## src/rtl/reg_scoreboard.sv

```systemverilog
// Per-register pending-write scoreboard; issue_ready is combinational, busy_mask/pending_total update one cycle after accept/wb.
// Stalls issue on unforwardable source hazards or a saturated destination counter; flush clears all tracking.
module reg_scoreboard #(
  parameter int NUM_REGS    = 32,
  parameter int ADDR_W      = 5,
  parameter int MAX_PENDING = 3,
  parameter int TOTAL_W     = 7
) (
  input  logic                clk,
  input  logic                rst_n,
  input  logic                issue_valid,
  input  logic [ADDR_W-1:0]   issue_rs1,
  input  logic [ADDR_W-1:0]   issue_rs2,
  input  logic                issue_use_rs1,
  input  logic                issue_use_rs2,
  input  logic                issue_wen,
  input  logic [ADDR_W-1:0]   issue_rd,
  input  logic [1:0]          issue_fwd_ok,
  output logic                issue_ready,
  input  logic                wb_valid,
  input  logic [ADDR_W-1:0]   wb_rd,
  input  logic                flush,
  output logic [NUM_REGS-1:0] busy_mask,
  output logic [TOTAL_W-1:0]  pending_total,
  output logic                err_underflow
);

  localparam int CNT_W = $clog2(MAX_PENDING + 1);
  localparam logic [CNT_W-1:0] CNT_MAX = CNT_W'(MAX_PENDING);

  logic [CNT_W-1:0]    cnt     [NUM_REGS];
  logic [CNT_W-1:0]    cnt_nxt [NUM_REGS];
  logic [NUM_REGS-1:0] inc;
  logic [NUM_REGS-1:0] dec;
  logic [NUM_REGS-1:0] busy_nxt;
  logic [TOTAL_W-1:0]  total_nxt;
  logic [CNT_W-1:0]    eff;
  logic [CNT_W-1:0]    eff_rs1;
  logic [CNT_W-1:0]    eff_rs2;
  logic [CNT_W-1:0]    eff_rd;
  logic                uflow_raw;
  logic                hz1;
  logic                hz2;
  logic                sat;
  logic                acc;

  // Lookups start at r=1 so x0 and out-of-range addresses never match and read as idle.
  always_comb begin
    eff       = '0;
    eff_rs1   = '0;
    eff_rs2   = '0;
    eff_rd    = '0;
    dec       = '0;
    uflow_raw = 1'b0;
    for (int r = 1; r < NUM_REGS; r++) begin
      dec[r] = wb_valid && (wb_rd == ADDR_W'(r)) && (cnt[r] != '0);
      if (wb_valid && (wb_rd == ADDR_W'(r)) && (cnt[r] == '0)) uflow_raw = 1'b1;
      eff = cnt[r] - CNT_W'(dec[r]);
      if (issue_rs1 == ADDR_W'(r)) eff_rs1 = eff;
      if (issue_rs2 == ADDR_W'(r)) eff_rs2 = eff;
      if (issue_rd == ADDR_W'(r))  eff_rd  = eff;
    end
  end

  always_comb begin
    hz1         = issue_use_rs1 && (eff_rs1 != '0) && !issue_fwd_ok[0];
    hz2         = issue_use_rs2 && (eff_rs2 != '0) && !issue_fwd_ok[1];
    sat         = issue_wen && (eff_rd == CNT_MAX);
    issue_ready = !flush && !hz1 && !hz2 && !sat;
    acc         = issue_valid && issue_ready;
    inc         = '0;
    for (int r = 1; r < NUM_REGS; r++) begin
      inc[r] = acc && issue_wen && (issue_rd == ADDR_W'(r));
    end
    busy_nxt = '0;
    for (int r = 0; r < NUM_REGS; r++) begin
      cnt_nxt[r]  = flush ? '0 : cnt[r] + CNT_W'(inc[r]) - CNT_W'(dec[r]);
      busy_nxt[r] = (cnt_nxt[r] != '0);
    end
    // At most one inc and one dec per cycle, so the total tracks with single-step adjustments.
    total_nxt = flush ? '0 : pending_total + TOTAL_W'(|inc) - TOTAL_W'(|dec);
  end

  always_ff @(posedge clk or negedge rst_n) begin
    if (!rst_n) begin
      for (int r = 0; r < NUM_REGS; r++) cnt[r] <= '0;
      busy_mask     <= '0;
      pending_total <= '0;
      err_underflow <= 1'b0;
    end else begin
      cnt           <= cnt_nxt;
      busy_mask     <= busy_nxt;
      pending_total <= total_nxt;
      if (uflow_raw && !flush) err_underflow <= 1'b1;
    end
  end

endmodule

```

## config.mk

```make
export PLATFORM = asap7
export DESIGN_NAME = reg_scoreboard
export DESIGN_NICKNAME = d
export VERILOG_FILES = /design/src/rtl/reg_scoreboard.sv
export SDC_FILE = /design/constraint.sdc
export NUM_CORES = 1
export LEC_CHECK = 0
export BUFFER_PORTS_ARGS = -buffer_cell BUFx2_ASAP7_75t_R
export CAP_MARGIN = 20
export CORE_AREA = 1 1 18.9 19.1
export CORNER = BC
export CTS_CLUSTER_SIZE = 28
export DETAILED_ROUTE_END_ITERATION = 8
export DIE_AREA = 0 0 19.9 20.1
export PLACE_DENSITY = 0.73
export SLEW_MARGIN = 10
export SYNTH_ARGS = -nofsm -noshare
export SYNTH_HDL_FRONTEND = slang
export SYNTH_SLANG_ARGS = --single-unit
```

## constraint.sdc

```tcl
# times in ps, capacitances in fF
create_clock -name clk -period 1195 [get_ports clk]
set_input_delay 239 -clock clk [delete_from_list [all_inputs] [get_ports clk]]
set_output_delay 239 -clock clk [all_outputs]
set_load 10 [all_outputs]
```

==> results.cfg, run 1 <==
[clocking]
ctsResizeCount = 0
cts_hold_buffers = 0
cts.sinks = 104
cts_tree = done
clk_pin_slew_ps = 24
cts-root-buf = BUFx4
clockBufferDepth = 2
worstSkewPairLatency_ps = 54
htree_levels = 3
cts_setup_buffers = 0
cts_inserted_buffers = 9

[worst_setup_path]
cp.depth = 11
cp-end-kind = output port
crit_chain = BUFx2, INVx1, OR5x1, NOR2x1, OA22x2, AND5x1, AND4x1, AND4x1, OA222x2, AND3x1, BUFx2
crit_family = simple AND/OR/NAND/NOR gates
rrSetupSlack_ps = 701
cp.arrival_ps = 585
worst-setup-path-type = in2out
r2r-end = pending_total[6]
rr_worst_depth = 17
path_buf_inv = 3
cp.required_ps = 956
start_kind = input port
critPathMaxStageDelay_ps = 54
r2r_start = cnt[28]
critPathMaxFanout = 24
cp_slowest_cell = OR5x1

[synth]
yosysSeqAreaShare_pct = 27.69
netlist.area_leader.share_pct = 27.69
syn_area_um2 = 142.4
ys_top_cells_by_area = DFFASRHQNx1 (28%), NAND2x1 (5.7%), AO21x1 (4.9%)
synthCells = 1176
synth.distinct_cells = 52
synth_top_area_cell = DFFASRHQNx1
synth-seq-cells = 104
avgSynthCellArea_um2 = 0.1211
yosysWarnings = 1

[pwr]
total_power_w = 0.0002067
power.density_nw_per_um2 = 1355
ir_drop_uv = 539.5
p_leak_nw = 91.36

[drt]
routed_wl_mm = 4.557
viasPerCell = 9.204
drc = 0
wirelength_m2_mm = 1.344
drtIter0Drc = 548
m4_length_um = 888
first_pass_iters = 4
wire_per_inst_um = 3.189
via_count = 13150
antenna_left = 0
wl_m3_mm = 2.039

[global_routing]
overflow = 0
grt_pass1_vias = 10760
grt_usage_pct = 13.39
grt_max_degree = 65
grt_pass1_wl_mm = 6.473

[sta]
finClkSkew_ps = 4.768
rsz0062_at_grt = false
setup_tns_ps = 0
tightest_slew_ps = 178.0
finalCritPeriodShare_pct = 68.98
period_minus_slack_ps = 824.4
drv_slew = 0
hold_viol_final = 0
relSlewSlack_pct = 44.37
finalSetupViolCount = 0
fmax_ghz = 1.213

[floorplanning]
initial_core_util_pct = 44.70
row_count = 66
die_x_um = 19.90
die-area_um2 = 400.0
core-area_um2 = 318.5
die-height_um = 20.10
io_pins = 71

[finish]
instances_no_fill = 1429
drive_gt1_share_pct = 28.91
layout_common_cells = INVx1 (126), DFFASRHQNx1 (104), TIEHIx1 (104), NAND2x1 (92), AO21x1 (80)
final_common_cell = INVx1
area_growth_pct = 7.127
fin_nets = 1323
final_util_pct = 47.89
diodes = 0

[placement]
io_buffer_count = 70
dpl.hpwl_mm = 3.578
gp_congestion = 0.7666
place_inst = 1413

[min_path]
min_to = cnt[63]
hold_path.class = reg2reg
hp-start = cnt[63]
hold-path-cell-count = 1

[flow_run]
maxCapViolCount = 0

[status]
status = finished clean
-- worst max-delay path by stage --
stage | start | end
2_1_floorplan | wb_rd[0] | issue_ready
3_3_place_gp | wb_rd[3] | issue_ready
3_5_place_dp | wb_rd[3] | issue_ready
4_1_cts | wb_rd[3] | issue_ready
5_1_grt | wb_rd[3] | issue_ready
6_report | wb_rd[3] | issue_ready
-- cells by family (layout without fill, tap and decap cells) --
kind of cell / after synthesis / after routing / synth area share, %
fa+ha+maj: 1 / 1 / 0.1434
flops: 104 / 104 / 27.69
simple gates: 566 / 566 / 37.69
xor+xnor: 35 / 35 / 3.973
buf+inv: 200 / 218 / 7.936
other cells: 1 / 104 / 0.03072
compound gates: 269 / 269 / 22.54
-- where the power goes --
group,switching [W],internal (W)
registers,0.000000760,0.0000716
clock network,0.0000454,0.0000401
logic,0.0000367,0.0000121
total,0.0000828,0.000124
-- per-layer routing --
metal	GRT usage, %	up-vias	part of all wire [%]
M5	4.324	50	5.4
M3	25.13	1620	45
M7	0	-	0
M6	0	2	0.77
M4	7.206	309	19
M1	-	4355	-
M2	29.39	6817	29
-- sequential cells by signal (all words and copies together), names as in the netlist --
name / cells
busy_mask: 32
cnt: 64
err_underflow: 1
pending_total: 7
-- metrics by stage --
step	hold slack, ps	cell area (um2)	setup WS [ps]
global route	37.37	152.5	366.7
detailed placement	35.35	150.5	381.8
floorplan	33.71	146.9	458.1
finish	35.58	152.5	370.6
global placement	34.50	150.5	384.2
CTS	35.57	152.5	380.9
-- layout make-up --
type                    instances  area [um2]
well taps                     132       3.849
flip-flops and latches        104       39.42
inverters                     129       5.701
clock buffers                  13       1.793
tie cells                     104       4.549
repair buffers                 73       5.365
multi-input cells             871       91.62
clock inverters                 3      0.2333
fillers                      1734       166.0
-- cells in the mapped netlist (all sizes together) --
cell type	count
NOR3	1
AO22	2
AO33	4
OA21	38
OAI21	17
AO21	83
OR2	65
AO221	1
TIEHI	1
OAI22	5
XOR2	11
OA33	15
XNOR2	24
OA222	3
INV	129
BUF	71
AOI22	8
NAND3	6
OA211	6
OR3	71
AND2	73
AO32	18
AND5	33
OR4	50
OR5	22
AO222	1
AND3	52
AND4	38
AOI21	32
OA22	18
AOI211	1
AO211	1
OA31	8
NOR2	63
AOI221	1
NAND2	92
FA	1
AO31	7
DFFASRHQN	104
-- worst reg2reg max path, delay by kind of cell, from the launching register on --
kind            cells  stage delay [ps]
simple gates        9              273
compound gates      5              101
flops               1               58
fa+ha+maj           1               31
buf+inv             2               20
Power figures use the tool's default switching activity.
==> inputs of run 2 (changes only) <==
--- a/config.mk
+++ b/config.mk
@@ -12,7 +12,7 @@
 export CTS_CLUSTER_SIZE = 28
 export DETAILED_ROUTE_END_ITERATION = 8
 export DIE_AREA = 0 0 19.9 20.1
-export PLACE_DENSITY = 0.73
+export PLACE_DENSITY = 0.75
 export SLEW_MARGIN = 10
 export SYNTH_ARGS = -nofsm -noshare
 export SYNTH_HDL_FRONTEND = slang
==> constraint.sdc (replaced) <==
# times in ps, capacitances in fF
create_clock -name clk -period 690 [get_ports clk]
set_input_delay 138 -clock clk [delete_from_list [all_inputs] [get_ports clk]]
set_output_delay 138 -clock clk [all_outputs]
set_load 10 [all_outputs]
==> results.cfg, run 2 (synthesis results as in run 1) <==
[worst_setup_path]
worst-setup-path-type = in2out
cp.arrival_ps = 485
start_kind = input port
cp.required_ps = 552
startpoint = wb_rd[3]
r2r_start = cnt[28]
cp-end-kind = output port
critPathMaxFanout = 24

[sta]
rsz0062_at_grt = false
hold_viol_final = 0
finClkSkew_ps = 6.304
period_minus_slack_ps = 622.9
fmax_ghz = 1.605
finalCritPeriodShare_pct = 90.27
setup_slack_ps = 67.12
relSlewSlack_pct = 43.12
setup_tns_ps = 0
tightest_slew_ps = 182.0
finalSetupViolCount = 0
drv_slew = 0

[placement]
place_inst = 1415
gp_congestion = 0.7769
place_ws_ps = 68.35
place_area_um2 = 150.7
io_buffer_count = 70
dpl.hpwl_mm = 3.577

[clocking]
ctsResizeCount = 0
cts_inserted_buffers = 9
worstSkewPairLatency_ps = 55
clk_pin_slew_ps = 27
cts_tree = done
htree_levels = 3
cts_hold_buffers = 0
clockBufferDepth = 2
cts.sinks = 104
cts_setup_buffers = 0
cts-root-buf = BUFx4

[finish]
drive_gt1_share_pct = 29.02
instances_no_fill = 1431
top_regs = cnt (64), busy_mask (32), pending_total (7)
final_common_cell = INVx1
area_growth_pct = 7.342
largest_register = cnt
layout_common_cells = INVx1 (126), DFFASRHQNx1 (104), TIEHIx1 (104), NAND2x1 (92), AO21x1 (80)
fin_area_um2 = 152.8
fillers = 1695
largest_reg_flops = 64
diodes = 0
fin_nets = 1325

[min_path]
hold_path.class = reg2reg
hp-start = cnt[63]

[floorplanning]
initial_core_util_pct = 44.70
die_x_um = 19.90
io_pins = 71
row_count = 66
die-area_um2 = 400.0
core-area_um2 = 318.5
die-height_um = 20.10

[pwr]
power.density_nw_per_um2 = 2237
ir_drop_uv = 998.2
total_power_w = 0.0003419
p_leak_nw = 91.25

[flow_run]
maxCapViolCount = 0

[global_routing]
use_m2_pct = 29.54
grt_pass1_wl_mm = 6.505
m4_usage_pct = 7.146
grt_pass1_vias = 10980
grt_max_degree = 63
grt_usage_pct = 13.49
grt_use_m3_pct = 24.73
top_usage_layer = M2
overflow = 0

[drt]
viasPerCell = 9.087
antenna_left = 0
drtIter0Drc = 494
via_count = 13000
drc = 0
routed_wl_mm = 4.568
first_pass_iters = 4
wire_per_inst_um = 3.192

[status]
status = finished clean
-- run 2: path summary, 6_finish.rpt --
check / to / slack [ps] / cells past startpoint
setup / recovery: issue_ready / 67 / 11
hold / removal: cnt[63] / 36 / 1
setup reg to reg: pending_total[6] / 237 / 17
hold reg to reg: cnt[63] / 36 / 1
max in group asynchronous: cnt[23] / 491 / 2
min in group asynchronous: busy_mask[5] / 103 / 1
-- run 2: critical path, stage by stage --
cell     delay (ps)
BUFx2            33
INVx1            54
OR4x1            44
AO32x1           41
AOI22x1          18
AND5x1           31
AND4x1           22
OA21x2           17
OA222x2          31
AND3x1           19
BUFx2            26
-- run 2: per-stage QoR --
stage	utilization (%)	hold WS, ps
after global routing	47.99	38.24
after CTS	47.99	35.67
final	47.99	35.57
after detailed placement	47.33	35.50
after global placement	47.33	34.65
after floorplan	-	33.71
-- run 2: area by class of cell --
class | instances | area, um2 | area share (%)
repair buffers | 75 | 5.599 | 3.663
flip-flops and latches | 104 | 39.42 | 25.79
clock inverters | 6 | 1.006 | 0.6582
clock buffers | 10 | 1.094 | 0.7154
multi-input cells | 871 | 91.62 | 59.94
well taps | 132 | 3.849 | 2.518
tie cells | 104 | 4.549 | 2.976
inverters | 129 | 5.701 | 3.730
-- run 2: layer usage --
metal | vias up | wire (um)
M7 | - | 0
M6 | 0 | 25
M5 | 22 | 296
M4 | 300 | 887
M3 | 1648 | 2024
M2 | 6674 | 1335
M1 | 4359 | -
-- run 2: power breakdown --
part | internal, W | switching [W] | leakage [nW]
Sequential | 0.000124 | 0.00000128 | 10.4
Combinational | 0.0000214 | 0.0000637 | 79.6
Clock | 0.0000450 | 0.0000865 | 1.30
Total | 0.000190 | 0.000151 | 91.3
==> inputs of run 3 (changes only) <==
--- a/config.mk
+++ b/config.mk
@@ -12,7 +12,7 @@
 export CTS_CLUSTER_SIZE = 28
 export DETAILED_ROUTE_END_ITERATION = 8
 export DIE_AREA = 0 0 19.9 20.1
-export PLACE_DENSITY = 0.75
+export PLACE_DENSITY = 0.73
 export SLEW_MARGIN = 10
 export SYNTH_ARGS = -nofsm -noshare
 export SYNTH_HDL_FRONTEND = slang
==> constraint.sdc (replaced) <==
# times in ps, capacitances in fF
create_clock -name clk -period 590 [get_ports clk]
set_input_delay 118 -clock clk [delete_from_list [all_inputs] [get_ports clk]]
set_output_delay 118 -clock clk [all_outputs]
set_load 10 [all_outputs]
==> results.cfg, run 3 (synthesis results as in run 1) <==
[status]
status = finished clean

[placement]
dpl.hpwl_mm = 3.645
gp_congestion = 0.7759
place_ws_ps = 28.07
io_buffer_count = 70
place_inst = 1422

[drt]
first_pass_iters = 4
routed_wl_mm = 4.615
drc = 0
via_count = 13010
drtIter0Drc = 559
viasPerCell = 9.047
antenna_left = 0
wire_per_inst_um = 3.209

[clocking]
ctsResizeCount = 0
htree_levels = 3
cts_tree = done
worstSkewPairLatency_ps = 54
cts_hold_buffers = 0
clockBufferDepth = 2
cts_inserted_buffers = 9
clk_pin_slew_ps = 26
cts.sinks = 104
cts-root-buf = BUFx4
cts_setup_buffers = 0

[finish]
layout_common_cells = INVx1 (126), DFFASRHQNx1 (104), TIEHIx1 (104), NAND2x1 (92), AO21x1 (80)
diodes = 0
area_growth_pct = 7.567
fin_nets = 1332
largest_register = cnt
drive_gt1_share_pct = 29.40
fillers = 1738
top_regs = cnt (64), busy_mask (32), pending_total (7)
final_util_pct = 48.09
largest_reg_flops = 64
final_common_cell = INVx1
instances_no_fill = 1438

[global_routing]
grt_pass1_wl_mm = 6.570
use_m2_pct = 29.36
grt_max_degree = 56
grt_use_m3_pct = 25.18
grt_pass1_vias = 10950
top_usage_layer = M2
m4_usage_pct = 7.542
overflow = 0
grt_usage_pct = 13.63

[min_path]
hold_path.class = reg2reg
hold-path-cell-count = 1

[sta]
relSlewSlack_pct = 29.39
setup_slack_ps = 33.26
hold_viol_final = 0
finalSetupViolCount = 0
rsz0062_at_grt = false
drv_slew = 0
fmax_ghz = 1.796
finalCritPeriodShare_pct = 94.36
setup_tns_ps = 0
period_minus_slack_ps = 556.7
finClkSkew_ps = 5.299
tightest_slew_ps = 225.9

[worst_setup_path]
worst-setup-path-type = in2out
crit_family = simple AND/OR/NAND/NOR gates
cp.required_ps = 472
critPathMaxFanout = 16
cp_slowest_cell = OR5x1
start_kind = input port
cp.arrival_ps = 439
cp.depth = 11
path_buf_inv = 3
cp-end-kind = output port
critPathMaxStageDelay_ps = 55
crit_chain = BUFx2, INVx1, OR5x1, NOR2x1, OA22x2, AND5x1, AND4x1, AND4x1, OA222x2, AND3x1, BUFx2
rr_worst_depth = 17

[pwr]
power.density_nw_per_um2 = 2629
ir_drop_uv = 1501
p_leak_nw = 91.93
total_power_w = 0.0004026

[floorplanning]
core-area_um2 = 318.5
initial_core_util_pct = 44.70
die-height_um = 20.10
io_pins = 71
die_x_um = 19.90
die-area_um2 = 400.0
row_count = 66

[flow_run]
maxCapViolCount = 0
## run 3: changes by cell type in the layout (fill, tap and decap cells not counted)
cell          previous run  this run
BUFx2                   70        72
INVx4                    1         2
BUFx3                    4        10
BUFx6f                   1         2
CKINVDCx5p33             2         0
INVx3                    2         1
INVx5                    2         1
BUFx12                   0         1
## run 3: metrics by stage
stage | area, um2 | hold WS [ps]
2_1_floorplan | 146.9 | 33.71
3_3_place_gp | 151.4 | 34.67
3_5_place_dp | 151.4 | 35.84
4_1_cts | 153.2 | 36.15
5_1_grt | 153.2 | 38.54
6_report | 153.2 | 36.42
## run 3: final timing paths
check                              endpoint  slack (ps)      from
max reg2reg                pending_total[6]         154   cnt[28]
min reg2reg                         cnt[62]          36   cnt[62]
max in group asynchronous           cnt[14]         400     rst_n
max                             issue_ready          33  wb_rd[3]
min in group asynchronous     busy_mask[11]          92     rst_n
min                                 cnt[62]          36   cnt[62]
## run 3: area by class of cell
class | count | area (um2) | share of cell area, %
clock inverter | 3 | 0.2770 | 0.1809
sequential | 104 | 39.42 | 25.74
timing repair buffer | 82 | 6.269 | 4.093
tie | 104 | 4.549 | 2.970
multi-input combinational | 871 | 91.62 | 59.82
inverter | 129 | 5.701 | 3.722
tap | 132 | 3.849 | 2.513
clock buffer | 13 | 1.473 | 0.9614
## run 3: routing by layer
layer,routed length [um],part of all wire [%],vias to the layer above
M4,927,20,347
M7,3,0.065,-
M2,1337,29,6637
M1,-,-,4374
M5,304,6.6,38
M6,24,0.52,2
M3,2018,44,1611
## run 3: worst register-to-register path: cells and delay by family, from the launching register on
| family | cells | stage delay (ps) |
|---|---|---|
| AND/OR/NAND/NOR | 9 | 224 |
| buffers and inverters | 2 | 19 |
| flip-flops | 1 | 60 |
| AO/OA/AOI/OAI | 5 | 101 |
| adder cells (fa/ha/maj) | 1 | 20 |
## run 3: power by group
part	internal, W	switching, W	leakage, nW
Combinational	0.0000261	0.0000742	80.2
Clock	0.0000634	0.0000922	1.36
Sequential	0.000145	0.00000152	10.4
